**config.mk**
```make
export PLATFORM = ihp-sg13g2
export DESIGN_NAME = code_lock_sequencer
export DESIGN_NICKNAME = d
export VERILOG_FILES = /design/src/rtl/lock_pkg.sv /design/src/rtl/lockout_timer.sv /design/src/rtl/code_lock_sequencer.sv
export SDC_FILE = /design/constraint.sdc
export NUM_CORES = 1
export LEC_CHECK = 0
export ABC_CLOCK_PERIOD_IN_PS = 1000
export BUFFER_PORTS_ARGS = -buffer_cell sg13g2_buf_2
export CELL_PAD_IN_SITES_DETAIL_PLACEMENT = 1
export CELL_PAD_IN_SITES_GLOBAL_PLACEMENT = 1
export CORE_MARGIN = 25
export CORE_UTILIZATION = 35
export DETAILED_ROUTE_END_ITERATION = 12
export GPL_TIMING_DRIVEN = 0
export PLACE_DENSITY_LB_ADDON = 0.15
export SKIP_LAST_GASP = 1
export SYNTH_ARGS = -nofsm -noshare
export SYNTH_HDL_FRONTEND = slang
export SYNTH_SLANG_ARGS = --single-unit
```
**constraint.sdc**
```tcl
create_clock -name clk -period 1 [get_ports clk]
set_input_delay 0.1 -clock clk [delete_from_list [all_inputs] [get_ports clk]]
set_output_delay 0.1 -clock clk [all_outputs]
set_load 0.01 [all_outputs]
```
**src/rtl/lock_pkg.sv**
```systemverilog
// Shared types and default parameters for the code-lock front end.
package lock_pkg;

   localparam int unsigned W_DEF           = 4;
   localparam logic [3:0]  CODE_A_DEF      = 4'b0101;
   localparam logic [3:0]  CODE_B_DEF      = 4'b0100;
   localparam int unsigned MAX_FAIL_DEF    = 3;
   localparam int unsigned LOCK_CYCLES_DEF = 16;

   typedef enum logic [1:0] {
      IDLE    = 2'd0,
      SHIFT   = 2'd1,
      CHECK   = 2'd2,
      LOCKOUT = 2'd3
   } state_t;

endpackage

```
**src/rtl/lockout_timer.sv**
```systemverilog
// Loadable down-counter timing the lockout window; done flags the final cycle.
module lockout_timer #(
   parameter int unsigned LOCK_CYCLES = 16
) (
   input  logic clk,
   input  logic reset,
   input  logic load,
   input  logic tick,
   output logic done
);

   localparam int unsigned TW = $clog2(LOCK_CYCLES + 1);

   logic [TW-1:0] count;

   // Load has priority; ticking stops at zero so the counter never wraps.
   always_ff @(posedge clk or posedge reset) begin
      if (reset) begin
         count <= '0;
      end else if (load) begin
         count <= TW'(LOCK_CYCLES);
      end else if (tick && (count != '0)) begin
         count <= count - 1'b1;
      end
   end

   assign done = (count == TW'(1));

endmodule

```
**src/rtl/code_lock_sequencer.sv**
```systemverilog
// Keypad front end: accepts a code word, shifts it out MSB-first, checks it
// against the unlock/clear codes and enforces a timed lockout on repeated failure.
module code_lock_sequencer
   import lock_pkg::*;
#(
   parameter int unsigned W           = W_DEF,
   parameter logic [W-1:0] CODE_A     = W'(CODE_A_DEF),
   parameter logic [W-1:0] CODE_B     = W'(CODE_B_DEF),
   parameter int unsigned MAX_FAIL    = MAX_FAIL_DEF,
   parameter int unsigned LOCK_CYCLES = LOCK_CYCLES_DEF
) (
   input  logic         clk,
   input  logic         reset,
   input  logic         in_valid,
   input  logic [W-1:0] in_data,
   output logic         in_ready,
   output logic         ser_x,
   output logic         ser_en,
   output logic         unlock,
   output logic         clear,
   output logic         fail,
   output logic         locked,
   output logic [1:0]   fail_cnt
);

   localparam int unsigned BW         = $clog2(W);
   localparam logic [1:0]  MAX_FAIL_C = 2'(MAX_FAIL);

   state_t          state, state_next;
   logic [W-1:0]    shreg;
   logic [W-1:0]    rx;
   logic [BW-1:0]   bit_cnt;
   logic            hit_a, hit_b, lock_hit;
   logic [1:0]      fail_cnt_inc;
   logic            timer_load, timer_done;

   // CODE_A is tested first, so it wins if both codes are equal.
   assign hit_a        = (rx == CODE_A);
   assign hit_b        = (rx == CODE_B);
   assign fail_cnt_inc = fail_cnt + 2'd1;
   assign lock_hit     = (fail_cnt_inc == MAX_FAIL_C);
   assign timer_load   = (state == CHECK) && !hit_a && !hit_b && lock_hit;

   lockout_timer #(
      .LOCK_CYCLES(LOCK_CYCLES)
   ) u_timer (
      .clk  (clk),
      .reset(reset),
      .load (timer_load),
      .tick (state == LOCKOUT),
      .done (timer_done)
   );

   // State register.
   always_ff @(posedge clk or posedge reset) begin
      if (reset) begin
         state <= IDLE;
      end else begin
         state <= state_next;
      end
   end

   // Next-state decode.
   always_comb begin
      state_next = state;
      case (state)
         IDLE:    if (in_valid) state_next = SHIFT;
         SHIFT:   if (bit_cnt == BW'(W - 1)) state_next = CHECK;
         CHECK:   state_next = timer_load ? LOCKOUT : IDLE;
         LOCKOUT: if (timer_done) state_next = IDLE;
         default: state_next = IDLE;
      endcase
   end

   // State-decoded outputs; shreg is zero outside SHIFT, so ser_x idles low.
   always_comb begin
      in_ready = (state == IDLE);
      ser_en   = (state == SHIFT);
      ser_x    = shreg[W-1];
   end

   // Datapath and registered result outputs; pulses self-clear each cycle.
   always_ff @(posedge clk or posedge reset) begin
      if (reset) begin
         shreg    <= '0;
         rx       <= '0;
         bit_cnt  <= '0;
         unlock   <= 1'b0;
         clear    <= 1'b0;
         fail     <= 1'b0;
         locked   <= 1'b0;
         fail_cnt <= 2'd0;
      end else begin
         unlock <= 1'b0;
         clear  <= 1'b0;
         fail   <= 1'b0;
         case (state)
            IDLE: begin
               if (in_valid) begin
                  shreg   <= in_data;
                  bit_cnt <= '0;
               end
            end
            SHIFT: begin
               shreg   <= {shreg[W-2:0], 1'b0};
               rx      <= {rx[W-2:0], shreg[W-1]};
               bit_cnt <= bit_cnt + 1'b1;
            end
            CHECK: begin
               if (hit_a) begin
                  unlock   <= 1'b1;
                  fail_cnt <= 2'd0;
               end else if (hit_b) begin
                  clear    <= 1'b1;
                  fail_cnt <= 2'd0;
               end else begin
                  fail <= 1'b1;
                  if (lock_hit) begin
                     fail_cnt <= 2'd0;
                     locked   <= 1'b1;
                  end else begin
                     fail_cnt <= fail_cnt_inc;
                  end
               end
            end
            LOCKOUT: begin
               if (timer_done) locked <= 1'b0;
            end
            default: begin
               shreg    <= '0;
               rx       <= '0;
               bit_cnt  <= '0;
               locked   <= 1'b0;
               fail_cnt <= 2'd0;
            end
         endcase
      end
   end

endmodule

```
After elaboration in Yosys (flattened, before gate mapping)
Cells that the tools add are included.
{"block": "op_classes", "eq_ne": 14, "addsub": 3, "n_reduce_logical": 14, "n_mux": 27}
{"cell": "2-bit 2-to-1 mux", "n": 8}
{"cell": "1-bit 2-to-1 mux", "n": 12}
{"cell": "5-bit 2-to-1 mux", "n": 2}
{"cell": "2-bit inequality test (second input constant)", "n": 5}
{"cell": "2-bit equality test (second input constant)", "n": 4}
{"cell": "4-bit by 3-bit equality test with 1-bit output (second input constant)", "n": 2}
{"cell": "2-bit case mux with 4 select lines", "n": 1}
{"cell": "4-bit case mux with 2 select lines", "n": 1}
{"cell": "2-bit nonzero test", "n": 3}
{"cell": "5-bit by 1-bit equality test with 1-bit output (second input constant)", "n": 1}
{"cell": "5-bit AND reduction", "n": 1}
{"cell": "5-bit nonzero test", "n": 1}
{"cell": "5-bit by 1-bit subtractor with 5-bit output (second input constant)", "n": 1}
{"cell": "2-bit by 1-bit adder with 2-bit output (second input constant)", "n": 2}
{"cell": "1-bit logical AND", "n": 4}
{"cell": "4-bit 2-to-1 mux", "n": 1}
{"cell": "2-bit case mux with 2 select lines", "n": 1}
{"cell": "3-bit AND reduction", "n": 1}
{"cell": "2-bit by 1-bit equality test with 1-bit output (second input constant)", "n": 1}
{"cell": "1-bit zero test", "n": 2}
{"cell": "2-bit zero test", "n": 1}
{"cell": "2-bit by 1-bit inequality test with 1-bit output (second input constant)", "n": 1}
{"cell": "1-bit case mux with 2 select lines", "n": 1}
{"cell": "2-bit AND reduction", "n": 1}
{"block": "word_totals", "regBits": 23, "inputBits": 7}

Depth between registers and ports, before layout
Gate-level depths: netlist (run 1).
{"block": "depth", "depth_word": 7, "depth_mapped": 5, "mapped_depth_nobuf": 5}

Cells and area by module
Synthesis (run 1) repeated with hierarchy kept, for this count alone.
{"block": "hier_totals", "hier_cells": 105, "hier_area_um2": 1892.1}
{"mod": "code_lock_sequencer", "area_each_um2": 1429.4, "seq_area_each_um2": 881.8, "cells_each": 77, "instances": 1}
{"mod": "lockout_timer", "area_each_um2": 462.7, "seq_area_each_um2": 244.9, "cells_each": 28, "instances": 1}

Least setup slack after synthesis (run 1)
No wires, ideal clock.
{"block": "synth_timing", "kind": "reg2reg", "start": "register state[1]", "end": "register u_timer.count[3]", "arrival_ns": 0.712, "stages_incl_launch_ff": 5, "slack_ns": 0.165, "path_buffers": 0, "t_required_ns": 0.877, "setup_time_ns": 0.123, "path_cell_list": "dfrbpq_1 -> nor2b_2 -> nand3b_1 -> or4_1 -> a21oi_1"}
{"block": "synth_via", "elab_chain_cells": 5}
{"item": "from (decl)", "line": "code_lock_sequencer.sv:29", "rtl": "state_t state, state_next;"}
{"item": "from (signal assigned)", "line": "code_lock_sequencer.sv:59", "rtl": "state <= state_next;"}
{"item": "2-bit equality test", "line": "code_lock_sequencer.sv:42", "rtl": "assign timer_load = (state == CHECK) && !hit_a && !hit_b && lock_hit;"}
{"item": "1-bit logical AND (3 in a row)", "line": "code_lock_sequencer.sv:42"}
{"item": "5-bit 2-to-1 mux / 2-bit nonzero test (equally long branches)"}
{"item": "to (signal assigned)", "line": "lockout_timer.sv:21", "rtl": "count <= TW'(LOCK_CYCLES);"}
{"item": "to (signal assigned)", "line": "lockout_timer.sv:23", "rtl": "count <= count - 1'b1;"}
{"item": "to (decl)", "line": "lockout_timer.sv:14", "rtl": "logic [TW-1:0] count;"}
Parallel ways exist; a longest one is shown, timed or not.
A chain may end at the register's enable or synchronous reset.

Worst setup path in the final report (run 1)
Same ends and word-level chain as after synthesis.

==> flow_summary.yaml, run 1 <==
outcome:
  outcome: "completed"
clock_tree:
  clockBufferDepth: 2
  cts_buffers: 5
  clock_sinks: 23
  cts.clk_slew.worst_paths_ps: 50
  cts-hold-fix-buffers: 0
  cts_tree: "built"
  cts-root-buf: "buf_4"
  clk_latency_ps: 190
  htreeDepth: 2
job:
  maxCapViolCount: 0
placement:
  dp_slack_ps: -91.1
  place_congestion: 0.467
  dp_hpwl_mm: 2.66
  dp.cells: 124
  place_area_um2: 2080
  port-buffer-count: 15
sta:
  slew_violations: 0
  tns_ps: 0
  tightestPinTransition_ps: 260
  rsz0062_at_grt: "true"
  holdWs_ps: 126
  slew-limit-headroom_pct: 89.6
  drv_fanout: 0
  fmax_mhz: 1030
  final-setup-viol-count: 0
  min_period_ps: 967
  timing.final.ws_setup_ps: 32.5
  fin_crit_sh_pct: 96.7
  hold_violations: 0
  skew_ps: 3.62
yosys:
  synth_area_um2: 1900
  synth_compound_area_share_pct: 15.5
  yosysWarnings: 1
  syn-num-nets: 110
  ys_seq_area_share_pct: 59.3
  synth_xor_xnor_area_share_pct: 0
  synthDistinctLibCells: 26
  synthSimpleGateAreaFrac_pct: 18.3
  synth_comb_area_leader: "simple AND/OR/NAND/NOR gates"
  synth-seq-cells: 23
  synth_cells: 103
  synth_mux_area_share_pct: 2.86
  synth_area_per_cell_um2: 18.5
worst_setup_path:
  startpoint: "state[1]"
  setup.worst_path.start_class: "register"
  path_cells: "buf_1 > nor2b_2 > nand3b_1 > or4_1 > a21oi_1"
  crit_required_ps: 1070
  critical_path.max_stage_delay_ps: 210
  r2r_start: "state[1]"
  arrival_ps: 1040
  cp-end-kind: "register"
  crit_type: "reg -> reg"
  worstPathMaxFanout: 4
  crit_path_top_delay_cell: "dfrbpq_2"
grt:
  gr-usage-all-layers_pct: 3.38
  grt_start_max_net_pins: 9
  grt_pass1_wl_mm: 5.65
  overflow: 0
  antenna_found_initial: 0
  grt_pass1_vias: 862
floorplanning:
  dieWidth_um: 124
  pin_count: 16
  rows: 19
  start_util_pct: 36.3
  die-area_um2: 15300
  core-area_um2: 5240
  taps: 0
  die_y_um: 124
routing:
  drt_iter0_markers: 33
  wl_metal4_um: 7
  dr.pass1.iters: 4
  post_drt_via_cell_ratio: 6.31
  via_count: 852
  ant_nets: 0
  wire_per_inst_um: 26.9
  drc: 0
  wl_metal3_mm: 1.66
  wirelength_mm: 3.63
  top_layer_used: "Metal4"
  wl_metal2_mm: 1.97
cells_and_area:
  final_util_pct: 42.9
  fill_cells: 364
  layout_common_cells: "dfrbpq_1 (21), buf_2 (15), o21ai_1 (11)"
  final_common_cell: "dfrbpq_1"
  syn2layout_area_growth_pct: 18.1
  fin_cells: 135
  fin_area_um2: 2250
  final_nets: 143
  antenna_cells: 0
  drive_gt1_share_pct: 26.7
min_path:
  hold_class: "in -> reg"
  min_from: "in_data[0]"
power_and_ir_drop:
  peakVddDrop_uv: 13400
  total_power_mw: 3.44
  power_leakage_nw: 185
  powerDensity_nw_per_um2: 1530
==> per-layer routing <==
metal   track usage, %  vias to the layer above
Metal3            5.42                        4
Metal5               0                        -
Metal4               0                        0
Metal2            8.42                      398
Metal1               -                      450
==> sequential cells by signal, summed over array words and instances, names as in the netlist <==
name,count
fail_cnt,2
clear,1
shreg,4
state,2
locked,1
rx,4
unlock,1
fail,1
u_timer.count,5
bit_cnt,2
==> layout make-up <==
type                       instances  area [um2]  share of cell area [%]
inverter                           8        45.4                    2.02
sequential                        23        1130                    50.3
timing repair buffer              26         238                    10.6
clock buffer                       5        72.6                    3.23
buffer                             2        30.8                    1.37
clock inverter                     1        5.44                   0.242
multi-input combinational         70         724                    32.2
==> worst max-delay path, delay by kind of cell (launching register included) <==
kind	cells	cell delay (ps)
simple gates	3	480
flops	1	210
buf+inv	1	100
compound gates	1	60
==> power by group <==
| part | switching, mW | internal (mW) |
|---|---|---|
| sequential | 0.216 | 1.77 |
| combinational | 0.552 | 0.511 |
| clock | 0.205 | 0.187 |
| total | 0.973 | 2.47 |
==> logic make-up after synthesis <==
group	after synthesis
compound gates	29
buf+inv	10
flops	23
mux	3
simple gates	38
==> cells in the mapped netlist, drive strengths merged <==
cell | number | area, um2
nand3 | 1 | 9.07
inv | 8 | 45.4
buf | 2 | 30.8
nand2b | 1 | 14.5
nor4 | 2 | 21.8
dfrbpq | 23 | 1130
a221oi | 1 | 14.5
nor3 | 5 | 52.6
mux2 | 3 | 54.4
a22oi | 10 | 108
or4 | 1 | 14.5
nor2 | 9 | 65.3
nand2 | 11 | 79.8
a21o | 1 | 12.7
a21oi | 6 | 59.9
o21ai | 11 | 99.8
and2 | 2 | 20.0
nor2b | 2 | 21.8
nand4 | 1 | 10.9
nand3b | 3 | 38.1
==> repair_timing <==
item,4_1_cts,5_1_grt
setup endpoints to repair,6,6
setup buffers,0,5
endpoints found under the hold margin,0,0
pin swaps,1,1
gates resized for setup,5,5
==> path summary, 6_finish.rpt <==
| kind | endpoint | slack [ps] | depth (start not counted) |
|---|---|---|---|
| min in group asynchronous | u_timer.count[4] | 260 | 3 |
| hold reg to reg | clear | 260 | 1 |
| setup / recovery | u_timer.count[3] | 30 | 5 |
| hold / removal | shreg[0] | 130 | 3 |
| max in group asynchronous | u_timer.count[1] | 410 | 4 |
| setup reg to reg | u_timer.count[3] | 30 | 5 |
No activity file was read; power rests on OpenSTA's default activity.
==> inputs of run 2 (changes only) <==
--- a/config.mk
+++ b/config.mk
@@ -8,7 +8,7 @@
 export ABC_CLOCK_PERIOD_IN_PS = 1000
 export BUFFER_PORTS_ARGS = -buffer_cell sg13g2_buf_2
 export CELL_PAD_IN_SITES_DETAIL_PLACEMENT = 1
-export CELL_PAD_IN_SITES_GLOBAL_PLACEMENT = 1
+export CELL_PAD_IN_SITES_GLOBAL_PLACEMENT = 2
 export CORE_MARGIN = 25
 export CORE_UTILIZATION = 35
 export DETAILED_ROUTE_END_ITERATION = 12
==> run 2 against run 1 <==
Net effect: cell count up 1.5%; non-clock buffer count rose by 2; sequential cell count is the same; clock power barely moved; via count increased by 0.12%; setup slack gained 4.0 ps; clock skew is 3.5 ps higher; sequential share of layout area fell by 0.60 points; first-iteration DRC count increased by 18%; sequential power about the same; final area is 1.2% higher; critical path type unchanged; highest routed layer unchanged.
==> flow_summary.yaml, run 2 (same netlist as run 1, synthesis figures left out) <==
routing:
  wirelength_mm: 3.72
  wl_metal4_um: 3
  drc: 0
  wire_per_inst_um: 27.1
  dr.pass1.iters: 4
  drt_iter0_markers: 39
  ant_nets: 0
  post_drt_via_cell_ratio: 6.23
  via_count: 853
  wl_metal3_mm: 1.70
  wl_metal2_mm: 2.01
power_and_ir_drop:
  total_power_mw: 3.49
  power_leakage_nw: 187
  powerDensity_nw_per_um2: 1530
  peakVddDrop_uv: 9090
sta:
  timing.final.ws_setup_ps: 36.5
  fin_crit_sh_pct: 96.3
  tightestPinTransition_ps: 248
  hold_violations: 0
  rsz0062_at_grt: "true"
  skew_ps: 7.10
  min_period_ps: 963
  slew_violations: 0
  fmax_mhz: 1040
  drv_fanout: 0
  final-setup-viol-count: 0
  slew-limit-headroom_pct: 90.1
min_path:
  hold_class: "in -> reg"
  min_from: "in_data[2]"
  min_to: "shreg[2]"
  hold_depth: 3
cells_and_area:
  final_common_cell: "dfrbpq_1"
  largest_register: "u_timer.count"
  drive_gt1_share_pct: 26.3
  syn2layout_area_growth_pct: 19.6
  fin_cells: 137
  antenna_cells: 0
  final_nets: 145
  final_util_pct: 43.4
  layout_common_cells: "dfrbpq_1 (21), buf_2 (16), buf_1 (11), nand2_1 (11), o21ai_1 (11)"
  biggestRegsByFlops: "u_timer.count: 5 flops, rx: 4 flops, shreg: 4 flops"
  largest_reg_flops: 5
worst_setup_path:
  crit_type: "reg -> reg"
  worstPathMaxFanout: 4
  crit_family: "simple AND/OR/NAND/NOR gates"
  rr_worst_depth: 6
  path_cells: "buf_1 > nor2b_2 > nand3b_1 > buf_2 > nor3_1 > o21ai_1"
  arrival_ps: 1040
  r2r_start: "state[1]"
  cp-end-kind: "register"
  critical_path.max_stage_delay_ps: 220
  setup.worst_path.start_class: "register"
  worstReg2RegEnd: "u_timer.count[4]"
  crit_required_ps: 1070
  worst-r2r-setup-slack_ps: 40
  crit_path_top_delay_cell: "dfrbpq_2"
  path_buf_inv: 2
clock_tree:
  clock_sinks: 23
  cts.clk_slew.worst_paths_ps: 50
  cts_tree: "built"
  clockBufferDepth: 2
  cts-hold-fix-buffers: 0
  cts-root-buf: "buf_4"
  clk_latency_ps: 190
  cts_buffers: 5
  htreeDepth: 2
floorplanning:
  start_util_pct: 36.3
  pin_count: 16
  core-area_um2: 5240
  rows: 19
  taps: 0
  die_y_um: 124
  die-area_um2: 15300
  dieWidth_um: 124
grt:
  gr-usage-all-layers_pct: 3.31
  antenna_found_initial: 0
  grt_start_max_net_pins: 9
  grt_pass1_wl_mm: 5.56
  overflow: 0
  grt_pass1_vias: 868
job:
  maxCapViolCount: 0
outcome:
  outcome: "completed"
placement:
  place_congestion: 0.456
  dp.cells: 124
  port-buffer-count: 15
  dp_hpwl_mm: 2.63
  dp_slack_ps: -89.9
[run 2: changes by cell type in the layout (fill, tap and decap cells not counted), sizes merged]
cell  previous run  this run
buf             33        35
[run 2: worst max path at each step]
stage                  start          endpoint  slack [ps]  depth (start not counted)
floorplan           state[1]  u_timer.count[3]         170                          4
global placement       reset             clear          70                          2
detailed placement  state[1]  u_timer.count[2]         -90                          6
CTS                 state[0]          in_ready         -30                          4
global route        state[1]  u_timer.count[4]         -20                          6
finish              state[1]  u_timer.count[4]          40                          6
[run 2: layout make-up]
type	count	area (um2)
clock inverters	1	5.44
clock buffers	5	72.6
plain buffers	2	30.8
fillers	362	2970
multi-input cells	70	729
flip-flops and latches	23	1130
repair buffers	28	256
inverters	8	49.0
[run 2: worst register-to-register path, stage delays in order, from the launching register on]
cell	delay, ps
dfrbpq_2	220
buf_1	90
nor2b_2	120
nand3b_1	130
buf_2	120
nor3_1	100
o21ai_1	70
[run 2: what timing repair did]
action / 4_1_cts / 5_1_grt
pin swaps: 1 / 1
endpoints found under the setup margin: 8 / 11
setup buffers: 2 / 5
resized for setup: 3 / 9
[run 2: routing by layer]
metal	GRT usage [%]	up-vias	part of all wire, %
Metal1	-	454	-
Metal2	8.01	397	54
Metal3	5.51	2	46
Metal4	0	0	0.081
Metal5	0	-	0
[run 2: metrics by stage]
stage / instance area, um2 / hold slack [ps] / setup TNS (ps)
6_report: 2270 / 109 / 0
5_1_grt: 2270 / 126 / -54.5
4_1_cts: 2180 / 109 / -97.1
3_5_place_dp: 2080 / 250 / -179
3_3_place_gp: 2040 / 241 / 0
2_1_floorplan: 1900 / 236 / 0
[run 2: where the power goes]
group	total, mW	switching (mW)	internal (mW)
logic	1.10	0.557	0.540
registers	2.00	0.226	1.77
clock network	0.391	0.204	0.187
total	3.49	0.986	2.50
==> inputs of run 3 (changes only) <==
--- a/config.mk
+++ b/config.mk
@@ -5,11 +5,11 @@
 export SDC_FILE = /design/constraint.sdc
 export NUM_CORES = 1
 export LEC_CHECK = 0
+export ABC_AREA = 1
 export ABC_CLOCK_PERIOD_IN_PS = 1000
 export BUFFER_PORTS_ARGS = -buffer_cell sg13g2_buf_2
 export CELL_PAD_IN_SITES_DETAIL_PLACEMENT = 1
 export CELL_PAD_IN_SITES_GLOBAL_PLACEMENT = 2
-export CORE_MARGIN = 25
 export CORE_UTILIZATION = 35
 export DETAILED_ROUTE_END_ITERATION = 12
 export GPL_TIMING_DRIVEN = 0
==> run 3 against run 2 <==
Net effect: cell count rose by 18%; non-clock buffer count shrank 2; critical path type is now reg -> out; maximum frequency rose by 6.3%; largest power group unchanged; clock skew down 3.6 ps; critical path depth fell by 1; wire length is 0.78% lower; via count is 6.4% higher.
==> flow_summary.yaml, run 3 <==
yosys:
  ys_seq_area_share_pct: 56.7
  synthDistinctLibCells: 18
  yosysTopAreaCell: "dfrbpq_1"
  synth_compound_area_share_pct: 13.1
  synthTopCellsByArea: "dfrbpq_1 (57%), nand2_1 (8.4%), o21ai_1 (6.4%), nor2_1 (5.5%), inv_1 (4.4%)"
  synthSimpleGateAreaFrac_pct: 24.5
  synth_area_per_cell_um2: 15.5
  synth_top_area_share_pct: 56.7
  synth_area_um2: 1990
  syn-num-nets: 135
  synthFlopType: "dfrbpq_1"
  yosysWarnings: 1
  ys_top_cells_by_count: "dfrbpq_1 (23), nand2_1 (23), inv_1 (16)"
  synth_mux_area_share_pct: 0
  synth_xor_xnor_area_share_pct: 0
  synth_comb_area_leader: "simple AND/OR/NAND/NOR gates"
  synth-seq-cells: 23
  synth_cells: 128
sta:
  fmax_mhz: 1100
  hold_violations: 0
  rsz0062_at_grt: "false"
  slew-limit-headroom_pct: 90.1
  final-setup-viol-count: 0
  timing.final.ws_setup_ps: 94.0
  tightestPinTransition_ps: 249
  min_period_ps: 906
  holdWs_ps: 81.5
  fin_crit_sh_pct: 90.6
  drv_fanout: 0
  skew_ps: 3.55
  slew_violations: 0
floorplanning:
  pin_count: 16
  core-area_um2: 5380
  dieWidth_um: 110
  rows: 19
  die-area_um2: 12200
  start_util_pct: 36.9
  taps: 0
  die_y_um: 110
worst_setup_path:
  worst_path_most_repeated_cell: "buf_2"
  path_buf_inv: 4
  setup.worst_path.start_class: "register"
  cp-end-kind: "output port"
  crit_type: "reg -> out"
  crit_path_top_delay_cell: "dfrbpq_2"
  critical_path.max_stage_delay_ps: 220
  worstPathMaxFanout: 8
  crit_required_ps: 900
  path_cells: "inv_2 > nor2_2 > buf_8 > buf_2 > buf_2"
  arrival_ps: 810
  crit_family: "buffers and inverters"
routing:
  wire_per_inst_um: 22.9
  wl_metal3_mm: 1.43
  top_layer_used: "Metal4"
  wl_metal4_um: 52
  drc: 0
  dr.pass1.iters: 4
  drt_iter0_markers: 69
  ant_nets: 0
  via_count: 908
  wl_metal2_mm: 2.20
  post_drt_via_cell_ratio: 5.64
  wirelength_mm: 3.69
cells_and_area:
  final_common_cell: "nand2_1"
  biggestRegsByFlops: "u_timer.count: 5 flops, rx: 4 flops, shreg: 4 flops"
  drive_gt1_share_pct: 23.6
  largest_register: "u_timer.count"
  syn2layout_area_growth_pct: 16.3
  antenna_cells: 0
  fill_cells: 394
  final_util_pct: 43.0
  largest_reg_flops: 5
  layout_common_cells: "nand2_1 (23), dfrbpq_1 (21), buf_2 (17)"
  final_nets: 169
job:
  maxCapViolCount: 0
grt:
  grt_start_max_net_pins: 9
  antenna_found_initial: 0
  grt_pass1_vias: 990
  grt_pass1_wl_mm: 6.13
  overflow: 0
  gr-usage-all-layers_pct: 4.56
power_and_ir_drop:
  power_leakage_nw: 185
  peakVddDrop_uv: 9400
  powerDensity_nw_per_um2: 706
clock_tree:
  clock_sinks: 23
  htreeDepth: 2
  cts_tree: "built"
  cts.clk_slew.worst_paths_ps: 50
  cts-root-buf: "buf_4"
  clk_latency_ps: 190
  clockBufferDepth: 2
  cts_buffers: 5
outcome:
  outcome: "completed"
placement:
  port-buffer-count: 15
  place_congestion: 0.455
  dp_slack_ps: -122
  dp_hpwl_mm: 2.86
min_path:
  hold_class: "in -> reg"
[run 3: layout make-up]
| type | count | area, um2 | share of cell area (%) |
|---|---|---|---|
| multi-input combinational | 86 | 746 | 32.3 |
| buffer | 1 | 9.07 | 0.392 |
| inverter | 18 | 107 | 4.63 |
| clock inverter | 1 | 5.44 | 0.235 |
| clock buffer | 5 | 72.6 | 3.14 |
| sequential | 23 | 1130 | 48.9 |
| timing repair buffer | 27 | 241 | 10.4 |
[run 3: tightest hold or removal path: stages]
cell and delay, ps:
buf_2 60, nand3_1 40, o21ai_1 40
[run 3: logic make-up (layout without fill, tap and decap cells)]
kind of cell	count (synthesis)	after routing
and+or+nand+nor	59	59
AOI/OAI and AO/OA	27	27
DFF	23	23
buffers and inverters	19	52
[run 3: worst paths after layout]
kind | from | end | slack, ps | depth (start not counted)
max in group asynchronous | reset | rx[1] | 380 | 4
hold reg to reg | locked | locked | 290 | 2
min in group asynchronous | reset | u_timer.count[2] | 300 | 3
setup / recovery | state[0] | ser_en | 90 | 5
hold / removal | in_data[0] | shreg[0] | 80 | 3
setup reg to reg | u_timer.count[0] | u_timer.count[2] | 120 | 7
[run 3: timing repair]
action                                  4_1_cts  5_1_grt
setup buffers                                 2        3
endpoints found under the setup margin        9       14
gates resized for setup                       4        3
cloned                                        0        0
hold buffers                                  0        0
pin swaps                                     0        1
[run 3: layer usage]
metal | vias up | track usage, %
Metal5 | - | 0
Metal4 | 0 | 0
Metal2 | 398 | 12.6
Metal1 | 497 | -
Metal3 | 13 | 6.48
[run 3: power by group]
part           total, mW  internal (mW)  switching, mW
registers           1.22           1.22              0
logic             0.0277         0.0100         0.0177
clock network      0.386          0.187          0.199
total               1.63           1.41          0.216
[run 3: metrics by stage]
stage | instance area, um2 | std cells | total power [mW] | setup TNS [ps]
6_report | 2310 | 161 | 1.63 | 0
5_1_grt | 2310 | 161 | 1.68 | 0
4_1_cts | 2280 | 158 | 1.65 | 0
3_5_place_dp | 2170 | 150 | 1.26 | -534
3_3_place_gp | 2120 | 143 | 1.26 | 0
2_1_floorplan | 1990 | 128 | 1.24 | 0
